File: config.mk
export PLATFORM = ihp-sg13g2
export DESIGN_NAME = rx_qpsk_demapper
export DESIGN_NICKNAME = d
export VERILOG_FILES = /design/src/rtl/rx_pkg.sv /design/src/rtl/qpsk_slicer.sv /design/src/rtl/rx_qpsk_demapper.sv
export SDC_FILE = /design/constraint.sdc
export NUM_CORES = 1
export LEC_CHECK = 0
export BUFFER_PORTS_ARGS = -buffer_cell sg13g2_buf_2
export CAP_MARGIN = 40
export CORE_ASPECT_RATIO = 1.2
export CORE_MARGIN = 18
export CORE_UTILIZATION = 49
export DETAILED_ROUTE_END_ITERATION = 12
export PLACE_DENSITY = 0.75
export SLEW_MARGIN = 20
export SYNTH_ARGS = -nofsm -noshare
export SYNTH_HDL_FRONTEND = slang
export SYNTH_SLANG_ARGS = --single-unit
File: constraint.sdc
create_clock -name clk -period 1.5 [get_ports clk]
set_input_delay 0.3 -clock clk [delete_from_list [all_inputs] [get_ports clk]]
set_output_delay 0.3 -clock clk [all_outputs]
set_load 0.005 [all_outputs]
File: src/rtl/rx_pkg.sv
`default_nettype none
// ============================================================================
// Module      : rx_pkg
// Description : Shared QPSK constants and saturating magnitude helper.
// Revision    : 1.0
// ============================================================================
package rx_pkg;

    localparam int SAMPLE_W = 12;

    // Nominal +1.0 / -1.0 amplitudes used by the TX mapper
    localparam logic [SAMPLE_W-1:0] QPSK_POS = 12'h5A7;
    localparam logic [SAMPLE_W-1:0] QPSK_NEG = 12'hA59;

    // |x| with the most negative code clipped to the largest positive code
    function automatic logic [SAMPLE_W-1:0] sat_abs(input logic signed [SAMPLE_W-1:0] x);
        logic [SAMPLE_W-1:0] r;
        if (x == {1'b1, {(SAMPLE_W-1){1'b0}}}) begin
            r = {1'b0, {(SAMPLE_W-1){1'b1}}};
        end else if (x[SAMPLE_W-1]) begin
            r = ~x + 1'b1;
        end else begin
            r = x;
        end
        return r;
    endfunction

endpackage
`default_nettype wire

File: src/rtl/qpsk_slicer.sv
`default_nettype none
// ============================================================================
// Module      : qpsk_slicer
// Description : Hard sign decision on one {I, Q} sample plus weak-magnitude flag.
// Revision    : 1.0
// ============================================================================
module qpsk_slicer #(
    parameter int                  SAMPLE_W = 12,
    parameter logic [SAMPLE_W-1:0] WEAK_THR = 12'd724
) (
    input  logic [2*SAMPLE_W-1:0] iq_i,
    output logic                  bit_i_o,
    output logic                  bit_q_o,
    output logic                  weak_o
);
    import rx_pkg::*;

    logic signed [SAMPLE_W-1:0] w_i;
    logic signed [SAMPLE_W-1:0] w_q;

    assign w_i = iq_i[2*SAMPLE_W-1:SAMPLE_W];
    assign w_q = iq_i[SAMPLE_W-1:0];

    // Non-negative (including zero) decides 1
    assign bit_i_o = ~w_i[SAMPLE_W-1];
    assign bit_q_o = ~w_q[SAMPLE_W-1];
    assign weak_o  = (sat_abs(w_i) < WEAK_THR) | (sat_abs(w_q) < WEAK_THR);

endmodule
`default_nettype wire

File: src/rtl/rx_qpsk_demapper.sv
`default_nettype none
// ============================================================================
// Module      : rx_qpsk_demapper
// Description : Slices QPSK symbols, packs four per byte MSB-first, flags weak bytes.
// Revision    : 1.0
// ============================================================================
module rx_qpsk_demapper #(
    parameter int                  SAMPLE_W = 12,
    parameter logic [SAMPLE_W-1:0] WEAK_THR = 12'd724,
    parameter int                  CNT_W    = 16
) (
    input  logic                  clk,
    input  logic                  rst,
    input  logic                  in_valid,
    input  logic [2*SAMPLE_W-1:0] in_data,
    input  logic                  in_last,
    output logic                  in_ready,
    output logic                  out_valid,
    output logic [7:0]            out_data,
    output logic                  out_last,
    output logic                  out_weak,
    input  logic                  out_ready,
    output logic [CNT_W-1:0]      weak_cnt
);
    import rx_pkg::*;

    logic             w_bit_i;
    logic             w_bit_q;
    logic             w_weak;
    logic             w_accept;
    logic             w_close;
    logic [7:0]       w_byte;

    logic [1:0]       sym_cnt_q,   sym_cnt_d;
    logic [7:0]       sr_q,        sr_d;
    logic             weak_acc_q,  weak_acc_d;
    logic             out_valid_q, out_valid_d;
    logic [7:0]       out_data_q,  out_data_d;
    logic             out_last_q,  out_last_d;
    logic             out_weak_q,  out_weak_d;
    logic [CNT_W-1:0] weak_cnt_q,  weak_cnt_d;

    qpsk_slicer #(
        .SAMPLE_W (SAMPLE_W),
        .WEAK_THR (WEAK_THR)
    ) u_slicer (
        .iq_i    (in_data),
        .bit_i_o (w_bit_i),
        .bit_q_o (w_bit_q),
        .weak_o  (w_weak)
    );

    assign in_ready = ~out_valid_q | out_ready;
    assign w_accept = in_valid & in_ready;
    assign w_close  = (sym_cnt_q == 2'd3) | in_last;

    // Merge the current symbol into its slot; unfilled low slots stay zero
    always_comb begin
        w_byte = sr_q;
        case (sym_cnt_q)
            2'd0:    w_byte[7:6] = {w_bit_i, w_bit_q};
            2'd1:    w_byte[5:4] = {w_bit_i, w_bit_q};
            2'd2:    w_byte[3:2] = {w_bit_i, w_bit_q};
            default: w_byte[1:0] = {w_bit_i, w_bit_q};
        endcase
    end

    always_comb begin
        sym_cnt_d   = sym_cnt_q;
        sr_d        = sr_q;
        weak_acc_d  = weak_acc_q;
        out_valid_d = out_valid_q;
        out_data_d  = out_data_q;
        out_last_d  = out_last_q;
        out_weak_d  = out_weak_q;
        weak_cnt_d  = weak_cnt_q;

        if (out_valid_q && out_ready) begin
            out_valid_d = 1'b0;
        end

        // A load can only happen when the register is empty or draining
        if (w_accept) begin
            if (w_close) begin
                out_valid_d = 1'b1;
                out_data_d  = w_byte;
                out_last_d  = in_last;
                out_weak_d  = weak_acc_q | w_weak;
                sr_d        = 8'h00;
                sym_cnt_d   = 2'd0;
                weak_acc_d  = 1'b0;
            end else begin
                sr_d        = w_byte;
                sym_cnt_d   = sym_cnt_q + 2'd1;
                weak_acc_d  = weak_acc_q | w_weak;
            end
            if (w_weak && (weak_cnt_q != {CNT_W{1'b1}})) begin
                weak_cnt_d = weak_cnt_q + 1'b1;
            end
        end
    end

    always_ff @(posedge clk) begin
        if (rst) begin
            sym_cnt_q   <= 2'd0;
            sr_q        <= 8'h00;
            weak_acc_q  <= 1'b0;
            out_valid_q <= 1'b0;
            out_data_q  <= 8'h00;
            out_last_q  <= 1'b0;
            out_weak_q  <= 1'b0;
            weak_cnt_q  <= '0;
        end else begin
            sym_cnt_q   <= sym_cnt_d;
            sr_q        <= sr_d;
            weak_acc_q  <= weak_acc_d;
            out_valid_q <= out_valid_d;
            out_data_q  <= out_data_d;
            out_last_q  <= out_last_d;
            out_weak_q  <= out_weak_d;
            weak_cnt_q  <= weak_cnt_d;
        end
    end

    assign out_valid = out_valid_q;
    assign out_data  = out_data_q;
    assign out_last  = out_last_q;
    assign out_weak  = out_weak_q;
    assign weak_cnt  = weak_cnt_q;

endmodule
`default_nettype wire

==> Word-level counts from Yosys, hierarchy flattened <==
Cells that the tools add are included.
{ "totals": {"elab_cells": 50, "regBits": 38} }
{ "classes": {"n_reduce_logical": 6, "eq_ne": 6, "bitwise": 10, "n_lt_le_gt_ge": 2, "n_mux": 14, "add_sub_neg": 4} }
{ "op_table": {"columns": ["cell", "count"], "rows": [
  ["two-way mux 12 bit", 4],
  ["adder 12 x 1 -> 12 bit, second input constant", 2],
  ["== test 12 bit, second input constant", 2],
  ["less-than comparator 12 x 10 -> 1 bit, second input constant", 2],
  ["NOT 12 bit", 2],
  ["adder 16 x 1 -> 16 bit, second input constant", 1],
  ["inequality test 16 bit, second input constant", 1],
  ["two-way mux 2 bit", 5],
  ["two-way mux 8 bit", 1],
  ["== test 2 bit, second input constant", 2],
  ["two-way mux 1 bit", 4],
  ["bitwise OR 1 bit", 4],
  ["AND reduction 2 bit", 2],
  ["NOT 1 bit", 3],
  ["OR reduction 3 bit", 1],
  ["adder 2 x 1 -> 2 bit, second input constant", 1],
  ["== test 2 x 1 -> 1 bit, second input constant", 1],
  ["logical AND 1 bit", 2],
  ["zero test 2 bit", 1],
  ["bitwise AND 1 bit", 1]
]} }

==> Longest topological paths before layout <==
{ "depth": {"depth_word": 8, "mapped_depth": 7} }

==> Hierarchy <==
From an unflattened synthesis, not the netlist that was laid out.
{ "hier_totals": {"hier_cells": 226, "hier_area_um2": 3655.8} }
{ "modules_own_cells": {"columns": ["module", "seq_area_each_um2", "instances", "area_per_inst_um2", "cells_per_inst"], "rows": [
  ["rx_qpsk_demapper", 1861.6, 1, 3390.8, 197],
  ["qpsk_slicer", 0.0, 1, 264.9, 29]
]} }

==> Worst setup path after synthesis <==
No wires, ideal clock.
{ "synth_timing": {"path_kind": "input to register", "start": "input port in_data[4]", "end": "register weak_cnt_q[14], in the netlist weak_cnt[14]", "setup_time_ps": 118, "path_buffers": 1, "required_ps": 1382, "arrival_ps": 1217, "slack_ps": 165, "stages": 7, "cell_sequence": "nor4_2 > o21ai_1 > and4_1 > nor4_2 > buf_8 > nor2_2 > mux2_1"} }
{ "synth_between": {"elab_chain_cells": 8, "word_cells_on_any_way": 9, "classes_between": "1 x add/sub; 1 x order compare; 1 x eq/ne; 2 x mux; 2 x bitwise; 2 x reduce/logical"} }
{ "synth_rtl": {"columns": ["element", "line", "source"], "rows": [
  ["start, declared", "rx_qpsk_demapper.sv:15", "input logic [2*SAMPLE_W-1:0] in_data,"],
  ["NOT 12 bit", "rx_pkg.sv:21", "r = ~x + 1'b1;"],
  ["adder 12 x 1 -> 12 bit", "rx_pkg.sv:21", null],
  ["two-way mux 12 bit", "rx_pkg.sv:20", "end else if (x[SAMPLE_W-1]) begin"],
  ["two-way mux 12 bit *", "rx_pkg.sv:18", "if (x == {1'b1, {(SAMPLE_W-1){1'b0}}}) begin"],
  ["less-than comparator 12 x 10 -> 1 bit *", "qpsk_slicer.sv:27", "assign weak_o = (sat_abs(w_i) < WEAK_THR) | (sat_abs(w_q) < WEAK_THR);"],
  ["bitwise OR 1 bit *", "qpsk_slicer.sv:27", null],
  ["logical AND 1 bit *", "rx_qpsk_demapper.sv:97", "if (w_weak && (weak_cnt_q != {CNT_W{1'b1}})) begin"],
  ["AND reduction 2 bit (no source line) *", null, null],
  ["end signal, assigned", "rx_qpsk_demapper.sv:121", "weak_cnt_q <= weak_cnt_d;"],
  ["end, declared", "rx_qpsk_demapper.sv:41", "logic [CNT_W-1:0] weak_cnt_q, weak_cnt_d;"]
]} }
Mark *: on every way between the ends. The rest lies on a longest branch, timed or not.
A chain may end at the register's enable or synchronous reset.

==> Worst setup path after layout <==
{ "layout_timing": {"start": "register weak_cnt_q[0], in the netlist weak_cnt[0]", "end": "register weak_cnt_q[13], in the netlist weak_cnt[13]"} }
{ "layout_between": {"elab_chain_cells": 3, "word_cells_on_any_way": 4, "classes_between": "1 x add/sub; 1 x eq/ne; 2 x reduce/logical"} }
{ "layout_rtl": {"columns": ["element"], "rows": [
  ["parallel branches: the longest is 3 deep, another holds adder 16 x 1 -> 16 bit"]
]} }
Several ways; the timed one is not identified.

==> results.yml <==
die:
  io_pins: 57
  start_util_pct: 51.1
  rows: 25
  die_area_um2: 15800
  tap_cells: 0
  coreArea_um2: 7670
  die_w_um: 118
  die_y_um: 134
power_and_ir_drop:
  p_per_area_nw_per_um2: 412
  swShare_pct: 16.4
  peakVddDrop_v: 0.00293
  p_int_mw: 1.69
  clockPowerShare_pct: 21.8
  seq_power_share_pct: 69.3
  power_frac_comb_pct: 8.8
  power.switching_uw: 333
  leakagePower_nw: 188
detailed_routing:
  wl_metal3_mm: 2.67
  dr.first_iter.drc_count: 100
  wl_metal2_mm: 4.59
  via_per_inst: 5.59
  drc: 0
  drt-total-wl_mm: 7.45
  vias: 2089
  dr_wl_metal4_um: 188
  antenna_left: 0
  wl_per_cell_um: 19.9
  drt_first_pass_iters: 4
timing:
  fmax_mhz: 749
  finalCritPeriodShare_pct: 89.1
  tightest_slew_ps: 199
  drv_fanout: 0
  worst_slew_margin_rel_pct: 92.1
  hold_viol: 0
  finClkSkew_ps: 4.49
  maxSlewViolCount: 0
  period_needed_ps: 1340
  whs_ps: 241
  setup_viol: 0
  rsz0062_at_grt: "false"
  setup_tns_ps: 0
grt:
  grt_max_degree: 9
  grt_pass1_vias: 1989
  antenna_found_initial: 0
  grt_pass1_wl_mm: 11.7
  overflow: 0
  grtUsageTotal_pct: 6.79
critical_path:
  r2r_end: "weak_cnt[13]"
  cp_max_fo: 6
  crit_path_start: "weak_cnt[0]"
  crit_arrival_ps: 1440
  endpoint: "weak_cnt[13]"
  r2r-start: "weak_cnt[0]"
  critical_path.startpoint_type: "flip-flop"
  crit_required_ps: 1600
  rr_worst_depth: 6
  critPathKind: "flip-flop to flip-flop"
  cp-end-kind: "flip-flop"
  timing.reg2reg.setup_slack_ps: 160
synthesis:
  netlist_area_um2: 3920
  ys_seq_elements: 38
  netlist_instances: 259
  synth.avg_cell_area_um2: 15.1
  yosys_warnings: 1
  ys_seq_area_share_pct: 47.5
  yosysUniqueCellTypes: 26
clock_tree:
  path_clk_slew_ps: 40
  cts_hold_buf: 0
  cts_buffers: 9
  root_buffer: "buf_4"
  clk_latency_ps: 230
  cts_sinks: 38
  cts.path.max_buffers: 2
  htreeDepth: 3
  cts_setup_buffers: 0
  cts_resized: 0
  tritoncts: "built"
cells_and_area:
  drive_gt1_share_pct: 21.4
  nets: 403
  fin_util_pct: 64.0
  syn_to_final_growth_pct: 25.1
  instances_no_fill: 374
  diodes: 0
status:
  status: "completed"
placed_design:
  dp_hpwl_mm: 6.09
  gp_congestion: 0.469
  io_buffer_count: 56
  dp.cells: 363
worst_hold_path:
  hp-class: "input pin to flip-flop"
  holdCritStartpoint: "rst"
job:
  max-cap-violations: 0
## flip-flops by register name, summed over array words and instances, names as in the netlist
| name | count |
|---|---|
| out_valid | 1 |
| sr_q | 8 |
| weak_acc_q | 1 |
| out_last | 1 |
| sym_cnt_q | 2 |
| out_data | 8 |
| weak_cnt | 16 |
| out_weak | 1 |
## metrics by stage
| step | power [mW] | setup WS [ps] | area (um2) |
|---|---|---|---|
| after floorplan | 1.52 | 165 | 4190 |
| after global placement | 1.59 | 94.1 | 4760 |
| after detailed placement | 1.59 | 41.7 | 4760 |
| after CTS | 2.04 | 169 | 4910 |
| after global routing | 2.10 | 31.6 | 4910 |
| final | 2.02 | 164 | 4910 |
## synth_stat cells
master	instances	area share [%]
nor2_2	1	0.28
a221oi_1	2	0.74
and4_1	3	1.1
and2_1	5	1.2
buf_8	2	1.2
nand4_1	7	1.9
nor2_1	26	4.8
a21oi_1	24	5.6
dfrbpq_1	38	47
nand2_1	36	6.7
nand2b_1	4	0.93
o21ai_1	27	6.2
nor2b_1	10	2.3
buf_1	12	2.2
inv_1	13	1.8
or3_2	5	1.9
or4_2	3	1.2
tiehi	1	0.19
nand3_1	7	1.6
or2_1	2	0.46
nor4_2	3	1.7
nor3_1	10	2.3
nor4_1	3	0.83
mux2_1	6	2.8
a22oi_1	7	1.9
and3_1	2	0.65
## layer usage
| metal | global-route usage (%) | up-vias | share of wire (%) |
|---|---|---|---|
| Metal4 | 0 | 0 | 2.5 |
| Metal2 | 20.2 | 916 | 62 |
| Metal3 | 8.64 | 43 | 36 |
| Metal1 | - | 1130 | - |
| Metal5 | 0 | - | 0 |
## logic make-up after synthesis
group	after synthesis	synth area share (%)
and+or+nand+nor	127	29.8
AOI/OAI and AO/OA	60	14.5
DFF	38	47.5
buffers and inverters	27	5.23
muxes	6	2.78
other	1	0.185
## worst max-delay path, cell delays in order (launching register included)
cell and delay (ps):
dfrbpq_1 230, and4_1 230, nand4_1 170, nor2_1 140
nand3_1 160, or3_2 190, a21oi_1 70
## power groups by stage
| stage | registers [mW] | clock network [mW] | logic [mW] |
|---|---|---|---|
| 4_1_cts | 1.40 | 0.458 | 0.177 |
| 2_1_floorplan | 1.42 | 0 | 0.106 |
| 3_5_place_dp | 1.42 | 0 | 0.176 |
| 3_3_place_gp | 1.42 | 0 | 0.172 |
| 6_report | 1.40 | 0.442 | 0.179 |
| 5_1_grt | 1.40 | 0.500 | 0.200 |
## placed cells by master (no fill, tap or decap)
cell type	instances
nor4_1	3
nand2b_1	4
buf_8	1
or4_2	3
or2_1	2
and2_1	5
nand3_1	7
nor2_2	1
nor2_1	26
a21oi_1	24
dfrbpq_1	38
and4_1	3
buf_4	9
a221oi_1	2
o21ai_1	27
nand2_1	36
nand4_1	7
and3_1	2
tiehi	38
nor2b_1	10
nor4_2	3
inv_1	15
mux2_1	6
a22oi_1	7
buf_2	58
nor3_1	10
buf_1	22
or3_2	5
## worst min path at each step
| stage | slack (ps) | end | depth (start not counted) |
|---|---|---|---|
| after CTS | 230 | weak_cnt[13] | 2 |
| after floorplan | 250 | sr_q[0] | 1 |
| after global placement | 270 | sr_q[0] | 1 |
| after detailed placement | 270 | sr_q[0] | 1 |
| after global routing | 220 | weak_cnt[13] | 2 |
| final | 240 | weak_cnt[13] | 2 |
## final cells by class
class | instances | area (um2)
Timing Repair Buffer | 81 | 709
Tie cell | 38 | 276
Multi-Input combinational cell | 193 | 1850
Sequential cell | 38 | 1860
Clock inverter | 2 | 10.9
Clock buffer | 9 | 131
Inverter | 13 | 70.8
Fill cell | 432 | 2760
Power figures use the tool's default switching activity.
